--- src/rtl/multicycle_ctrl.sv ---
// Multicycle control FSM: fetch/decode/exec/mem/writeback sequencing, datapath
// enables and selects, illegal-instruction/width/timeout trapping, retire counter.
package multicycle_ctrl_pkg;
  typedef enum logic [2:0] {
    INS_R, INS_I, INS_S, INS_B, INS_U, INS_J, INS_INVALID
  } instype_t;
endpackage

module multicycle_ctrl
  import multicycle_ctrl_pkg::*;
#(
  parameter int unsigned MEM_TIMEOUT = 16
) (
  input  logic              clk,
  input  logic              rstn,
  input  logic              run,
  input  instype_t          instrType,
  input  logic [6:0]        op,
  input  logic [4:0]        rd,
  input  logic [2:0]        writeLen,
  input  logic              branch_taken,
  multicycle_ctrl_if.master mem,
  output logic              ir_we,
  output logic              pc_we,
  output logic [1:0]        pc_sel,
  output logic              rf_we,
  output logic [1:0]        wb_sel,
  output logic              alu_a_pc,
  output logic              alu_b_imm,
  output logic              trap,
  output logic [1:0]        trap_cause,
  output logic [31:0]       instret,
  output logic              busy
);

  localparam logic [6:0] OP_LOAD  = 7'b0000011;
  localparam logic [6:0] OP_AUIPC = 7'b0010111;
  localparam logic [6:0] OP_JAL   = 7'b1101111;
  localparam logic [6:0] OP_JALR  = 7'b1100111;
  localparam logic [7:0] TMO_LAST = 8'(MEM_TIMEOUT - 1);

  typedef enum logic [2:0] {
    S_IDLE, S_FETCH, S_DECODE, S_EXEC, S_MEM, S_WB, S_TRAP
  } state_t;

  state_t     state_q, state_d;
  instype_t   cls_q;
  logic [6:0] op_q;
  logic [4:0] rd_q;
  logic [2:0] len_q;
  logic       bt_q;
  logic [7:0] tmo_q;
  logic       trap_q;
  logic [1:0] cause_q, cause_d;
  logic [31:0] instret_q;

  logic req, we, addr_sel;
  logic [2:0] len;

  // class of the latched instruction
  logic is_load, is_store, is_jal, is_jalr, use_imm, use_pc, writes_rd;
  assign is_load   = (op_q == OP_LOAD);
  assign is_store  = (cls_q == INS_S);
  assign is_jal    = (op_q == OP_JAL);
  assign is_jalr   = (op_q == OP_JALR);
  assign use_imm   = (cls_q == INS_I) || (cls_q == INS_S) || (cls_q == INS_U) || (cls_q == INS_J);
  assign use_pc    = (op_q == OP_AUIPC) || (cls_q == INS_B) || (cls_q == INS_J);
  assign writes_rd = ((cls_q == INS_R) || (cls_q == INS_I) || (cls_q == INS_U) ||
                      (cls_q == INS_J) || is_load) && (rd_q != 5'd0);

  // decode-cycle checks use the live decoder outputs
  logic dec_mem, dec_len_ok, tmo_hit;
  assign dec_mem    = (op == OP_LOAD) || (instrType == INS_S);
  assign dec_len_ok = (writeLen == 3'd1) || (writeLen == 3'd2) || (writeLen == 3'd4);
  assign tmo_hit    = !mem.mem_ready && (tmo_q == TMO_LAST);

  always_ff @(posedge clk or negedge rstn) begin
    if (!rstn) begin
      state_q <= S_IDLE;
      trap_q  <= 1'b0;
      cause_q <= 2'b00;
    end else begin
      state_q <= state_d;
      cause_q <= cause_d;
      if (state_d == S_TRAP) trap_q <= 1'b1;
    end
  end

  always_ff @(posedge clk or negedge rstn) begin
    if (!rstn) begin
      cls_q     <= INS_R;
      op_q      <= '0;
      rd_q      <= '0;
      len_q     <= '0;
      bt_q      <= 1'b0;
      tmo_q     <= '0;
      instret_q <= '0;
    end else begin
      if (state_q == S_DECODE) begin
        cls_q <= instrType;
        op_q  <= op;
        rd_q  <= rd;
        len_q <= writeLen;
      end
      if (state_q == S_EXEC) bt_q <= branch_taken;
      // counter sits at zero outside the request states, so every entry starts clean
      if (state_q != S_FETCH && state_q != S_MEM) tmo_q <= '0;
      else if (!mem.mem_ready)                    tmo_q <= tmo_q + 8'd1;
      if (state_q == S_WB) instret_q <= instret_q + 32'd1;
    end
  end

  always_comb begin
    state_d   = state_q;
    cause_d   = cause_q;
    req       = 1'b0;
    we        = 1'b0;
    addr_sel  = 1'b0;
    len       = 3'd0;
    ir_we     = 1'b0;
    pc_we     = 1'b0;
    pc_sel    = 2'd0;
    rf_we     = 1'b0;
    wb_sel    = 2'd0;
    alu_a_pc  = 1'b0;
    alu_b_imm = 1'b0;
    unique case (state_q)
      S_IDLE: if (run) state_d = S_FETCH;
      S_FETCH: begin
        req   = 1'b1;
        len   = 3'd4;
        ir_we = mem.mem_ready;
        if (mem.mem_ready) state_d = S_DECODE;
        else if (tmo_hit) begin
          state_d = S_TRAP;
          cause_d = 2'b11;
        end
      end
      S_DECODE: begin
        if (instrType == INS_INVALID) begin
          state_d = S_TRAP;
          cause_d = 2'b01;
        end else if (dec_mem && !dec_len_ok) begin
          state_d = S_TRAP;
          cause_d = 2'b10;
        end else state_d = S_EXEC;
      end
      S_EXEC: begin
        alu_a_pc  = use_pc;
        alu_b_imm = use_imm;
        state_d   = (is_load || is_store) ? S_MEM : S_WB;
      end
      S_MEM: begin
        // operand selects held so the ALU address stays stable across wait states
        alu_a_pc  = use_pc;
        alu_b_imm = use_imm;
        req       = 1'b1;
        we        = is_store;
        addr_sel  = 1'b1;
        len       = len_q;
        if (mem.mem_ready) state_d = S_WB;
        else if (tmo_hit) begin
          state_d = S_TRAP;
          cause_d = 2'b11;
        end
      end
      S_WB: begin
        alu_a_pc  = use_pc;
        alu_b_imm = use_imm;
        pc_we     = 1'b1;
        if (is_jal || (cls_q == INS_B && bt_q)) pc_sel = 2'd1;
        else if (is_jalr)                       pc_sel = 2'd2;
        rf_we     = writes_rd;
        if (is_load)                 wb_sel = 2'd1;
        else if (is_jal || is_jalr)  wb_sel = 2'd2;
        state_d   = run ? S_FETCH : S_IDLE;
      end
      S_TRAP: state_d = S_TRAP;
      default: state_d = S_IDLE;
    endcase
  end

  assign mem.mem_req      = req;
  assign mem.mem_we       = we;
  assign mem.mem_addr_sel = addr_sel;
  assign mem.mem_len      = len;
  assign trap             = trap_q;
  assign trap_cause       = cause_q;
  assign instret          = instret_q;
  assign busy             = (state_q != S_IDLE) && (state_q != S_TRAP);

endmodule

--- src/rtl/multicycle_ctrl_if.sv ---
// Shared instruction/data memory request port between the control FSM and memory.
interface multicycle_ctrl_if;
  logic       mem_req;
  logic       mem_we;
  logic       mem_addr_sel;
  logic [2:0] mem_len;
  logic       mem_ready;

  modport master (output mem_req, mem_we, mem_addr_sel, mem_len, input mem_ready);
  modport slave  (input mem_req, mem_we, mem_addr_sel, mem_len, output mem_ready);
endinterface

--- src/flat_wrapper.sv ---
// flat-port wrapper written by rule: the top's interface ports become plain ports
module multicycle_ctrl_flat import multicycle_ctrl_pkg::*;
#(
  parameter int unsigned MEM_TIMEOUT = 16
)
  (clk, rstn, run, instrType, op, rd, writeLen, branch_taken, ir_we, pc_we, pc_sel, rf_we, wb_sel, alu_a_pc, alu_b_imm, trap, trap_cause, instret, busy, mem_mem_req, mem_mem_we, mem_mem_addr_sel, mem_mem_len, mem_mem_ready);
  multicycle_ctrl_if mem_i ();
  input  logic clk;
  input  logic rstn;
  input  logic run;
  input  instype_t instrType;
  input  logic [6:0] op;
  input  logic [4:0] rd;
  input  logic [2:0] writeLen;
  input  logic branch_taken;
  output logic ir_we;
  output logic pc_we;
  output logic [1:0] pc_sel;
  output logic rf_we;
  output logic [1:0] wb_sel;
  output logic alu_a_pc;
  output logic alu_b_imm;
  output logic trap;
  output logic [1:0] trap_cause;
  output logic [31:0] instret;
  output logic busy;
  output wire logic [$bits(mem_i.mem_req)-1:0] mem_mem_req;
  output wire logic [$bits(mem_i.mem_we)-1:0] mem_mem_we;
  output wire logic [$bits(mem_i.mem_addr_sel)-1:0] mem_mem_addr_sel;
  output wire logic [$bits(mem_i.mem_len)-1:0] mem_mem_len;
  input wire logic [$bits(mem_i.mem_ready)-1:0] mem_mem_ready;
  assign mem_mem_req = mem_i.mem_req;
  assign mem_mem_we = mem_i.mem_we;
  assign mem_mem_addr_sel = mem_i.mem_addr_sel;
  assign mem_mem_len = mem_i.mem_len;
  assign mem_i.mem_ready = mem_mem_ready;
  multicycle_ctrl #(.MEM_TIMEOUT(MEM_TIMEOUT)) u_core (.clk(clk), .rstn(rstn), .run(run), .instrType(instrType), .op(op), .rd(rd), .writeLen(writeLen), .branch_taken(branch_taken), .mem(mem_i), .ir_we(ir_we), .pc_we(pc_we), .pc_sel(pc_sel), .rf_we(rf_we), .wb_sel(wb_sel), .alu_a_pc(alu_a_pc), .alu_b_imm(alu_b_imm), .trap(trap), .trap_cause(trap_cause), .instret(instret), .busy(busy));
endmodule
--- config.mk ---
export PLATFORM = ihp-sg13g2
export DESIGN_NAME = multicycle_ctrl_flat
export DESIGN_NICKNAME = d
export VERILOG_FILES = /design/src/rtl/multicycle_ctrl.sv /design/src/rtl/multicycle_ctrl_if.sv /design/src/flat_wrapper.sv
export SDC_FILE = /design/constraint.sdc
export NUM_CORES = 1
export LEC_CHECK = 0
export ABC_CLOCK_PERIOD_IN_PS = 2200
export BUFFER_PORTS_ARGS = -buffer_cell sg13g2_buf_1
export CAP_MARGIN = 0
export CORE_ASPECT_RATIO = 0.5
export CORE_UTILIZATION = 35
export DETAILED_ROUTE_END_ITERATION = 16
export GPL_ROUTABILITY_DRIVEN = 0
export PLACE_DENSITY = 0.58
export SETUP_SLACK_MARGIN = 0.1
export SKIP_CTS_REPAIR_TIMING = 1
export SLEW_MARGIN = 10
export SYNTH_ARGS = -nofsm -noshare
export SYNTH_HDL_FRONTEND = slang
export SYNTH_SLANG_ARGS = --single-unit
--- constraint.sdc ---
create_clock -name clk -period 2.2 [get_ports clk]
set_input_delay 0 -clock clk [delete_from_list [all_inputs] [get_ports clk]]
set_output_delay 0 -clock clk [all_outputs]
set_load 0.005 [all_outputs]
# --- Yosys cells after proc, flatten, opt, wreduce, memory -nomap -nowiden ---
# Index checks and enable logic that the tools add are counted.
totals:
  input_bits: 23
  regBits: 65
  elab_cells: 104
op_classes:
  n_mux: 31
  reduce_logical: 31
  eq_ne: 30
  addsub: 2
ops:
  columns: ["op", "count"]
  rows:
  - ["$add A32 B1 Y32 const B", 1]
  - ["$eq A3 B3 Y1 const B", 8]
  - ["$pmux W3 S7", 1]
  - ["$mux W2", 10]
  - ["$eq A3 B2 Y1 const B", 6]
  - ["$mux W3", 6]
  - ["$mux W8", 2]
  - ["$logic_or A1 B1 Y1", 15]
  - ["$eq A7 B2 Y1 const B", 2]
  - ["$eq A7 B7 Y1 const B", 2]
  - ["$mux W1", 10]
  - ["$eq A3 B1 Y1 const B", 3]
  - ["$ne A3 B3 Y1 const B", 3]
  - ["$add A8 B1 Y8 const B", 1]
  - ["$eq A8 B4 Y1 const B", 1]
  - ["$eq A7 B5 Y1 const B", 1]
  - ["$logic_and A1 B1 Y1", 6]
  - ["$logic_not A3 Y1", 2]
  - ["$pmux W3 S2", 1]
  - ["$reduce_bool A5 Y1", 1]
  - ["$ne A2 B1 Y1 const B", 2]
  - ["$pmux W2 S2", 1]
  - ["$reduce_and A4 Y1", 1]
  - ["$ne A3 B1 Y1 const B", 1]
  - ["other kinds (6)", 7]

# --- Depth between registers and ports, before layout ---
# Gate-level depths: netlist (run 1).
logic_depth:
  depth_word: 9
  depth_mapped: 7
  ltp_nobuf: 5

# --- Least setup slack after synthesis (run 1) ---
# No wires, ideal clock.
synth_timing:
  path_kind: "flip-flop to flip-flop"
  start: "reg u_core.state_q[1]"
  end: "reg u_core.instret_q[27] (netlist: u_core.instret[27])"
  required_time_ns: 2.077
  stages_incl_launch_ff: 7
  arrival_ns: 1.121
  slack_ns: 0.956
  setup_time_ns: 0.123
  cell_sequence: "dfrbpq_1 > nand2b_2 > or3_2 > nor4_2 > buf_8 > nand4_1 > xnor2_1"
synth_via:
  elab_chain_cells: 1
synth_lines:
  columns: ["element", "line_no", "text"]
  rows:
  - ["from (decl)", "multicycle_ctrl.sv:46", "state_t state_q, state_d;"]
  - ["from (signal assigned)", "multicycle_ctrl.sv:83", "state_q <= state_d;"]
  - ["$eq A3 B3 Y1", "multicycle_ctrl.sv:109", "if (state_q == S_WB) instret_q <= instret_q + 32'd1;"]
  - ["to (signal assigned)", "multicycle_ctrl.sv:109", null]
  - ["to (decl)", "multicycle_ctrl.sv:55", "logic [31:0] instret_q;"]
# No other way between the ends.
# A chain may end at the register's enable or synchronous reset.

# --- Final worst setup path (run 1) ---
layout_timing:
  start: "reg u_core.instret_q[0] (netlist: u_core.instret[0])"
  end: "reg u_core.instret_q[27] (netlist: u_core.instret[27])"
layout_via:
  elab_chain_cells: 1
layout_lines:
  columns: ["element", "line_no"]
  rows:
  - ["$add A32 B1 Y32", "multicycle_ctrl.sv:109"]
# No other way between the ends.

==> summary.md, run 1 <==
| Metric | Value |
|---|---|
| Chip Height | `124 um` |
| Initial Utilization | `35.9%` |
| Critical path class | `flip-flop to flip-flop` |
| Synth Cell Area | `about 5600 sq um` |
| Synth area leaders | `dfrbpq_1 (57%), xnor2_1 (8.1%), mux2_1 (5.9%)` |
| CP max stage delay | `about 0.25 ns` |
| Core Rows | `23` |
| First-pass GRT wire length | `about 16000 um` |
| Worst EP arrival | `1.64 ns` |
| PD cells | `584 nW/um^2` |
| Longest Clk Path Bufs | `2` |
| Cell taking the most area after synthesis | `dfrbpq_1` |
| Congestion Overflow GR | `0` |
| Vias | `2370` |
| Synth unique cells | `30` |
| Slowest cell on crit path | `or3_2` |
| Metal2 WL | `a little over 6000 um` |
| Final WL | `10600 um` |
| Core box area | `15400 sq um` |
| H-tree Lvls | `4` |
| Worst vdd ir | `4.73 mV` |
| Nets@finish | `between 400 and 500` |
| Synthesis-stage register bit count | `65` |
| Final hold viol count | `0` |
| Die width | `213 um` |
| Wire per inst | `25.4 um` |
| WP data required | `2.38 ns` |
| Top FF cell, synth | `dfrbpq_1` |
| Failing checks | `max-fanout violations` |
| CTS clock-pin slew for the worst setup and hold paths | `0.03 ns` |
| # clock sinks | `65` |
| Worst path bufs/invs | `1` |
| Relative slew slack | `81.4%` |
| Hold WS | `between 0.06 and 0.07 ns` |
| Via/cell ratio | `approximately 5.7` |
| GRT Resource Usage Total | `5.55%` |
| Worst hold path type | `primary input to flip-flop` |
| Reg area | `3180 sq um` |
| Well-Tap Cells | `0` |
| Sequential-to-total area share from yosys stat | `57.4%` |
| Detail Route Antenna Nets | `0` |
| Worst-margin pin slew | `0.466 ns` |
| Metal4 routed WL | `90 um` |
| DR top layer | `Metal4` |
| Root Driver | `buf_8` |
| Endpoints failing setup | `0` |
| Worst-Skew Late Latency | `roughly 0.29 ns` |
| Synth warn | `1` |
| CTS tree | `done` |
| IO buf count | `73` |
| DRT Pass-1 Iters | `4` |
| Synthesized Nets | `301` |
| CP startpoint kind | `flip-flop` |
| Post-route DRC | `0` |
| Largest net degree at the start of global routing | `17` |
| Avg Cell Area, Syn | `between 15 and 20 sq um` |
| ANT cells | `0` |
| Worst setup EP type | `flip-flop` |
| F_max | `685 MHz` |
| Num ports | `74` |
| Placement Setup Slack | `0.732 ns` |
| Fin util | `47.3%` |
| Area Growth Syn to Fin | `31.6%` |
| Final Max Slew Viols | `0` |
| Die area | `26400 sq um` |
| Initial antenna violation count | `0` |
| Pins over their fanout limit | `1` |
| CP delay by family, top | `simple AND/OR/NAND/NOR gates` |
| Leak pwr | `about 0.55 uW` |
| Metal3 wire length | `~4200 um` |
| Setup TNS | `0 ns` |
| Layout cell share with drive strength beyond 1 | `between 5 and 6%` |
| Status | `finished, violations left` |
| Fin crit share | `66.4%` |
| Top cell type's share of synthesized area | `57.4%` |
| Critical-path cell list | `nand4_1, or3_2, nor4_2, buf_1, nand4_1, xnor2_1` |
| RSZ-0062 raised after global routing | `false` |
| Cell mode on critical path | `nand4_1` |
| Filler cell count in the final layout | `910` |
| Hpwl dp | `approximately 8200 um` |
| Clock skew | `about 0.0054 ns` |
| Power, Total | `roughly 4300 uW` |
| Iteration-0 DRC Markers | `around 130` |
| Vias in the first global route | `between 2000 and 2500` |
| Crit path time final | `1.46 ns` |
| Mapped Cells | `278` |
| Max_cap viols | `0` |
| Total CTS buffers | `17` |
| Setup slack after layout | `0.740 ns` |
| Critical Path Fanout Max | `7` |
| Area of the multi-input gates | `between 2000 and 2500 sq um` |
-- cells by family (layout without fill, tap and decap cells) --
family                 after synthesis  count (layout)  share of synthesized area [%]
multiplexers                        18              18                           5.88
AO/OA/AOI/OAI                       23              23                           4.18
XOR/XNOR                            42              42                           11.0
AND/OR/NAND/NOR                    112             112                           19.0
buffers and inverters               18             156                           2.58
flip-flops                          65              65                           57.4
-- state kept, by name, summed over array words and instances (netlist names) --
register	flops
u_core.instret	32
u_core.tmo_q	8
u_core.len_q	3
u_core.rd_q	5
u_core.trap	1
u_core.state_q	3
u_core.trap_cause	2
u_core.op_q	7
u_core.bt_q	1
u_core.cls_q	3
-- metrics by stage --
stage          cell area [sq um]  std cells
2_1_floorplan               5550        278
3_3_place_gp                6130        363
3_5_place_dp                6130        363
4_1_cts                     6960        395
5_1_grt                     7310        416
6_report                    7310        416
-- cells in the mapped netlist (all sizes together) (8+ instances only) --
library cell  instances
nand4                11
nand3                11
o21ai                11
dfrbpq               65
nor2                 17
nand2                26
xor2                 11
mux2                 18
nand2b                8
inv                  12
nor3                  9
xnor2                31
-- placed cells by master (no fill, tap or decap), types with 7 or more instances in the layout --
cell           instances
nand2b_1               7
xnor2_1               31
o21ai_1               11
nor3_1                 9
dfrbpq_1              65
mux2_1                18
nand2_1               26
inv_1                 27
dlygate4sd3_1         21
xor2_1                11
buf_1                 91
buf_16                16
nand4_1               11
nand3_1               11
nor2_1                17
-- worst min-delay path: stages --
cell,delay [ns]
buf_1,0.06
nand2b_1,0.08
nor3_1,0.07
xnor2_1,0.08
nor2_1,0.03
-- area by class of cell --
class,instances,share of cell area (%)
multi-input cells,195,30.4
inverters,12,0.894
clock inverters,15,1.12
repair buffers,112,13.7
flip-flops and latches,65,43.6
clock buffers,17,10.3
-- final timing paths --
path,cells past startpoint,slack [ns],to,startpoint
worst max register to register,6,0.74,u_core.instret[27],u_core.instret[0]
max in group asynchronous,5,1.11,u_core.rd_q[1],rstn
worst min register to register,1,0.28,u_core.instret[31],u_core.instret[31]
worst min-delay path,5,0.06,u_core.tmo_q[4],mem_mem_ready
min in group asynchronous,2,0.31,u_core.instret[11],rstn
worst max-delay path,6,0.74,u_core.instret[27],u_core.instret[0]
-- power breakdown --
part	internal (uW)	switching [uW]	total, uW
registers	1970	127	2090
clock network	1110	436	1540
logic	320	313	633
total	3390	875	4270
-- routing by layer --
metal,up-vias,track usage (%)
Metal4,0,0
Metal2,1070,14.6
Metal5,-,0
Metal1,1278,-
Metal3,22,8.33
(Power assumes the default switching activity.)
==> inputs of run 2 (changes only) <==
ABC_AREA = 1   (was not set)
ABC_CLOCK_PERIOD_IN_PS = 1450   (was 2200)
clock period = 1.45 ns   (was 2.2 ns; I/O delays follow)
==> run 2 against run 1 <==
  * Combinational power up 80%
  * Sequential share of layout area down 1.6 points
  * Largest power group unchanged
  * Clock power rose by 53%
  * Worst setup slack got worse by 0.79 ns
  * The flow finishes with violations (max-fanout violations, negative setup slack)
  * Wire length grew 4.5%
  * Clock-buffer cell count unchanged
==> summary.md, run 2 <==
| Metric | Value |
|---|---|
| Max_cap viols | `0` |
| Cell taking the most area after synthesis | `dfrbpq_1` |
| Initial antenna violation count | `0` |
| Synth unique cells | `26` |
| IO buf count | `73` |
| Most frequent cells in the layout | `buf_1 (110), dfrbpq_1 (62), inv_1 (54)` |
| Layout cell share with drive strength beyond 1 | `10.4%` |
| Final Max Slew Viols | `0` |
| Crit path time final | `1.50 ns` |
| Metal2 WL | `6410 um` |
| Worst hold path type | `primary input to flip-flop` |
| Worst-Skew Late Latency | `0.30 ns` |
| H-tree Lvls | `4` |
| Num ports | `74` |
| Area Growth Syn to Fin | `38.5%` |
| Initial Utilization | `35.7%` |
| Final hold viol count | `0` |
| Iteration-0 DRC Markers | `121` |
| Final WL | `11000 um` |
| Hpwl dp | `around 8400 um` |
| Worst EP arrival | `1.68 ns` |
| Longest Clk Path Bufs | `2` |
| Synth warn | `1` |
| Sequential-to-total area share from yosys stat | `roughly three fifths` |
| Commonest non-fill, non-tap cell in the layout | `buf_1` |
| Pins over their fanout limit | `1` |
| RSZ-0062 raised after global routing | `true` |
| Die width | `212 um` |
| Relative slew slack | `90.1%` |
| R2R cell count | `12` |
| Synthesis-stage register bit count | `65` |
| First-pass GRT wire length | `16500 um` |
| Metal3 wire length | `4530 um` |
| DP Area | `6320 sq um` |
| Avg Cell Area, Syn | `approximately 18 sq um` |
| Chip Height | `123 um` |
| Endpoints failing setup | `3` |
| Top cell type's share of synthesized area | `58.1%` |
| Root Driver | `buf_8` |
| Core box area | `~15000 sq um` |
| Commonest cells post-synth | `dfrbpq_1 (65), inv_1 (41), nor2_1 (33)` |
| Failing checks | `max-fanout violations, negative setup slack` |
| Critical Path Fanout Max | `3` |
| Cells on Worst Hold Path | `4` |
| Vias | `2532` |
| Placement Setup Slack | `-0.100 ns` |
| GRT Resource Usage Total | `5.62%` |
| Metal4 routed WL | `106 um` |
| Mapped Cells | `313` |
| Congestion Overflow GR | `0` |
| Leak pwr | `0.536 uW` |
| DRT Pass-1 Iters | `4` |
| Dominant cell by count in the synthesized netlist | `dfrbpq_1` |
| CP startpoint kind | `flip-flop` |
| Synthesized Nets | `336` |
| Final instance area | `7590 sq um` |
| # clock sinks | `65` |
| Via/cell ratio | `5.26` |
| Nets@finish | `approximately 490` |
| Top FF cell, synth | `dfrbpq_1` |
| Synth Cell Area | `5480 sq um` |
| Well-Tap Cells | `0` |
| Worst vdd ir | `19.6 mV` |
| Wire per inst | `23.0 um` |
| Worst setup EP type | `flip-flop` |
| Worst-margin pin slew | `0.247 ns` |
| Synth area leaders | `dfrbpq_1 (58%), nor2_1 (4.4%), mux2_1 (4.3%)` |
| WP data required | `around 1.6 ns` |
| Filler cell count in the final layout | `approximately 890` |
| PD cells | `slightly below 900 nW/um^2` |
| Fin crit share | `104%` |
| Core Rows | `23` |
| F_max | `~660 MHz` |
| Total CTS buffers | `17` |
| Clock skew | `0.00978 ns` |
| Fin util | `49.4%` |
| Largest net degree at the start of global routing | `17` |
| CTS tree | `done` |
| CTS clock-pin slew for the worst setup and hold paths | `0.03 ns` |
| Status | `finished, violations left` |
| ANT cells | `0` |
| Max FFs per register | `32` |
| Vias in the first global route | `2616` |
| Setup slack after layout | `-0.0545 ns` |
| Detail Route Antenna Nets | `0` |
| Post-route DRC | `0` |
| Die area | `26200 sq um` |
| Critical path class | `flip-flop to flip-flop` |
[run 2: critical path: stages (launching register included)]
cell and delay (ns):
dfrbpq_2 0.19, inv_4 0.03, nand3_1 0.10, nor2_2 0.07, nand4_1 0.16, nor3_2 0.11, nand3_1 0.12, nor3_2 0.10
nand3_1 0.16, nor2_2 0.12, nand2_2 0.07, buf_1 0.08, xnor2_1 0.08
[run 2: routing by layer]
layer,GRT usage [%],vias up,share of wire (%)
Metal4,0,0,0.96
Metal2,14.3,1101,58
Metal3,8.83,25,41
Metal5,0,-,0
Metal1,-,1406,-
[run 2: metrics by stage]
stage / cells / hold slack [ns] / TNS [ns] / total power [uW]
4_1_cts: 454 / -0.129 / -0.455 / 6620
6_report: 481 / 0.0344 / -0.140 / 6620
3_5_place_dp: 422 / 0.187 / -0.429 / 4250
5_1_grt: 481 / 0.0264 / -0.974 / 6940
2_1_floorplan: 313 / 0.0925 / -2.34 / 3790
3_3_place_gp: 422 / 0.183 / -0.129 / 4240
[run 2: report_power, final]
group | switching [uW] | internal [uW] | total (uW)
sequential | 138 | 3000 | 3140
combinational | 586 | 555 | 1140
clock | 668 | 1680 | 2350
[run 2: path summary, 6_finish.rpt]
kind                                     from            endpoint  slack (ns)
max                         u_core.state_q[1]  u_core.instret[24]       -0.05
min                             mem_mem_ready     u_core.tmo_q[0]        0.03
max reg2reg                 u_core.state_q[1]  u_core.instret[24]       -0.05
min reg2reg                u_core.instret[31]  u_core.instret[31]        0.28
max in group asynchronous                rstn  u_core.instret[15]        0.94
min in group asynchronous                rstn         u_core.bt_q        0.07
[run 2: logic make-up (layout without fill, tap and decap cells)]
| logic type | Yosys count | in the layout | synth area share, % |
|---|---|---|---|
| compound gates | 35 | 35 | 6.19 |
| simple gates | 133 | 133 | 20.9 |
| buf+inv | 46 | 214 | 4.93 |
| xor+xnor | 21 | 21 | 5.56 |
| flops | 65 | 65 | 58.1 |
| mux | 13 | 13 | 4.30 |
[run 2: cell type report]
cell class	count	area, sq um	area share, %
clock inverter	15	81.6	1.08
timing repair buffer	140	1260	16.5
clock buffer	17	749	9.87
inverter	42	238	3.13
sequential	65	3190	42.0
multi-input combinational	202	2080	27.4
==> inputs of run 3 (changes only) <==
ABC_CLOCK_PERIOD_IN_PS = 1800   (was 1450)
clock period = 1.8 ns   (was 1.45 ns; I/O delays follow)
==> run 3 against run 2 <==
  * The flow finishes with violations (max-fanout violations)
  * Final cell count fell by 2.7%
  * Maximum frequency fell by 6.9%
  * Sequential share of layout area rose by 1.1 points
  * Clock skew fell by 0.0062 ns
  * Non-clock buffer count fell by 13
  * Final area fell by 2.5%
  * Largest cell class unchanged
  * Highest routed layer unchanged
==> summary.md, run 3 (same netlist as run 2, synthesis figures left out) <==
| Metric | Value |
|---|---|
| DP Area | `6130 sq um` |
| Final Max Slew Viols | `0` |
| Root Driver | `buf_8` |
| Layout cell share with drive strength beyond 1 | `6.84%` |
| Worst r2r dst | `u_core.instret[27]` |
| Critical path origin | `u_core.state_q[1]` |
| Status | `finished, violations left` |
| Worst EP arrival | `1.78 ns` |
| First-pass GRT wire length | `16300 um` |
| F_max | `619 MHz` |
| Fin crit share | `89.7%` |
| RSZ-0062 raised after global routing | `true` |
| Leak pwr | `0.548 uW` |
| Failing checks | `max-fanout violations` |
| Nets@finish | `478` |
| Longest Clk Path Bufs | `2` |
| Detail Route Antenna Nets | `0` |
| CTS tree | `done` |
| ANT cells | `0` |
| Die width | `212 um` |
| Worst setup EP type | `flip-flop` |
| Final WL | `11000 um` |
| Setup TNS | `0 ns` |
| DRT Pass-1 Iters | `4` |
| Placed Instances | `about 400` |
| Area Growth Syn to Fin | `35.0%` |
| WP data required | `1.97 ns` |
| Vias | `2564` |
| Initial antenna violation count | `0` |
| Vias in the first global route | `2498` |
| H-tree Lvls | `4` |
| # clock sinks | `between 60 and 70` |
| GRT Resource Usage Total | `5.50%` |
| Core Rows | `23` |
| Largest net degree at the start of global routing | `17` |
| Worst R2R Start | `u_core.state_q[1]` |
| Critical path class | `flip-flop to flip-flop` |
| Post-route DRC | `0` |
| Fin util | `48.2%` |
| Worst setup path endpoint | `u_core.instret[27]` |
| Most frequent cells in the layout | `buf_1 (104), dfrbpq_1 (62), inv_1 (56)` |
| PD cells | `roughly 710 nW/um^2` |
| Wire per inst | `between 20 and 25 um` |
| Crit path time final | `1.62 ns` |
| Endpoints failing setup | `0` |
| Max FFs per register | `32` |
| CP startpoint kind | `flip-flop` |
| Well-Tap Cells | `0` |
| Via/cell ratio | `5.48` |
| Post-Layout Cell Count | `468` |
| Hpwl dp | `8210 um` |
| Iteration-0 DRC Markers | `179` |
| Worst vdd ir | `10.5 mV` |
| Final instance area | `7400 sq um` |
| Critical Path Fanout Max | `4` |
| Congestion Overflow GR | `0` |
| Commonest non-fill, non-tap cell in the layout | `buf_1` |
| Die area | `26200 sq um` |
| Chip Height | `123 um` |
| Worst-margin pin slew | `0.321 ns` |
| Core box area | `15400 sq um` |
| IO buf count | `73` |
| Relative slew slack | `87.2%` |
| Worst hold path type | `primary input to flip-flop` |
| Initial Utilization | `35.7%` |
| R2R cell count | `13` |
| Placement Setup Slack | `0.0692 ns` |
| Setup slack after layout | `0.185 ns` |
| Clock skew | `0.00363 ns` |
| Worst-Skew Late Latency | `0.29 ns` |
| CTS clock-pin slew for the worst setup and hold paths | `0.03 ns` |
| Max_cap viols | `0` |
| Num ports | `74` |
| Reg-to-reg slack, setup | `around 0.18 ns` |
| Pins over their fanout limit | `1` |
| Total CTS buffers | `17` |
| Final hold viol count | `0` |
run 3: changes by cell type in the layout (fill, tap and decap cells not counted), sizes merged:
cell,previous run,this run
buf,137,124
run 3: worst min-delay path by stage:
stage / endpoint / start / depth (start not counted)
after global placement: u_core.bt_q / branch_taken / 2
final: u_core.tmo_q[0] / mem_mem_ready / 3
after CTS: u_core.op_q[4] / op[4] / 3
after detailed placement: u_core.cls_q[2] / instrType[2] / 3
after global routing: u_core.tmo_q[0] / mem_mem_ready / 4
after floorplan: ir_we / mem_mem_ready / 2
run 3: per-layer routing:
layer / GRT usage, % / vias up / wire [um]
Metal5: 0 / - / 0
Metal4: 0 / 0 / 143
Metal3: 8.60 / 27 / 4510
Metal2: 14.0 / 1155 / 6370
Metal1: - / 1382 / -
run 3: power breakdown:
group	switching [uW]	internal [uW]	total, uW
Clock	534	1350	1890
Sequential	127	2420	2540
Combinational	445	389	834
run 3: worst max-delay path: stages (launching register included):
cell and delay, ns:
dfrbpq_2 0.20, inv_4 0.03, nand3_1 0.11, nor2_2 0.08, nand4_1 0.09, buf_2 0.11, nor3_2 0.08, nand3_1 0.12
nor3_2 0.14, nand3_1 0.11, buf_4 0.10, nor3_2 0.13, buf_1 0.11, xor2_1 0.09
run 3: cell type report:
| cell class | instances | area, sq um |
|---|---|---|
| Clock inverter | 15 | 81.6 |
| Fill cell | 879 | 7960 |
| Multi-Input combinational cell | 202 | 2030 |
| Inverter | 42 | 234 |
| Clock buffer | 17 | 749 |
| Sequential cell | 65 | 3190 |
| Timing Repair Buffer | 127 | 1110 |
run 3: per-stage QoR:
stage	hold WS, ns	power (uW)
finish	0.0152	5260
global route	0.0228	5500
CTS	-0.121	5250
detailed placement	0.192	3340
global placement	0.192	3340
floorplan	0.0925	3050
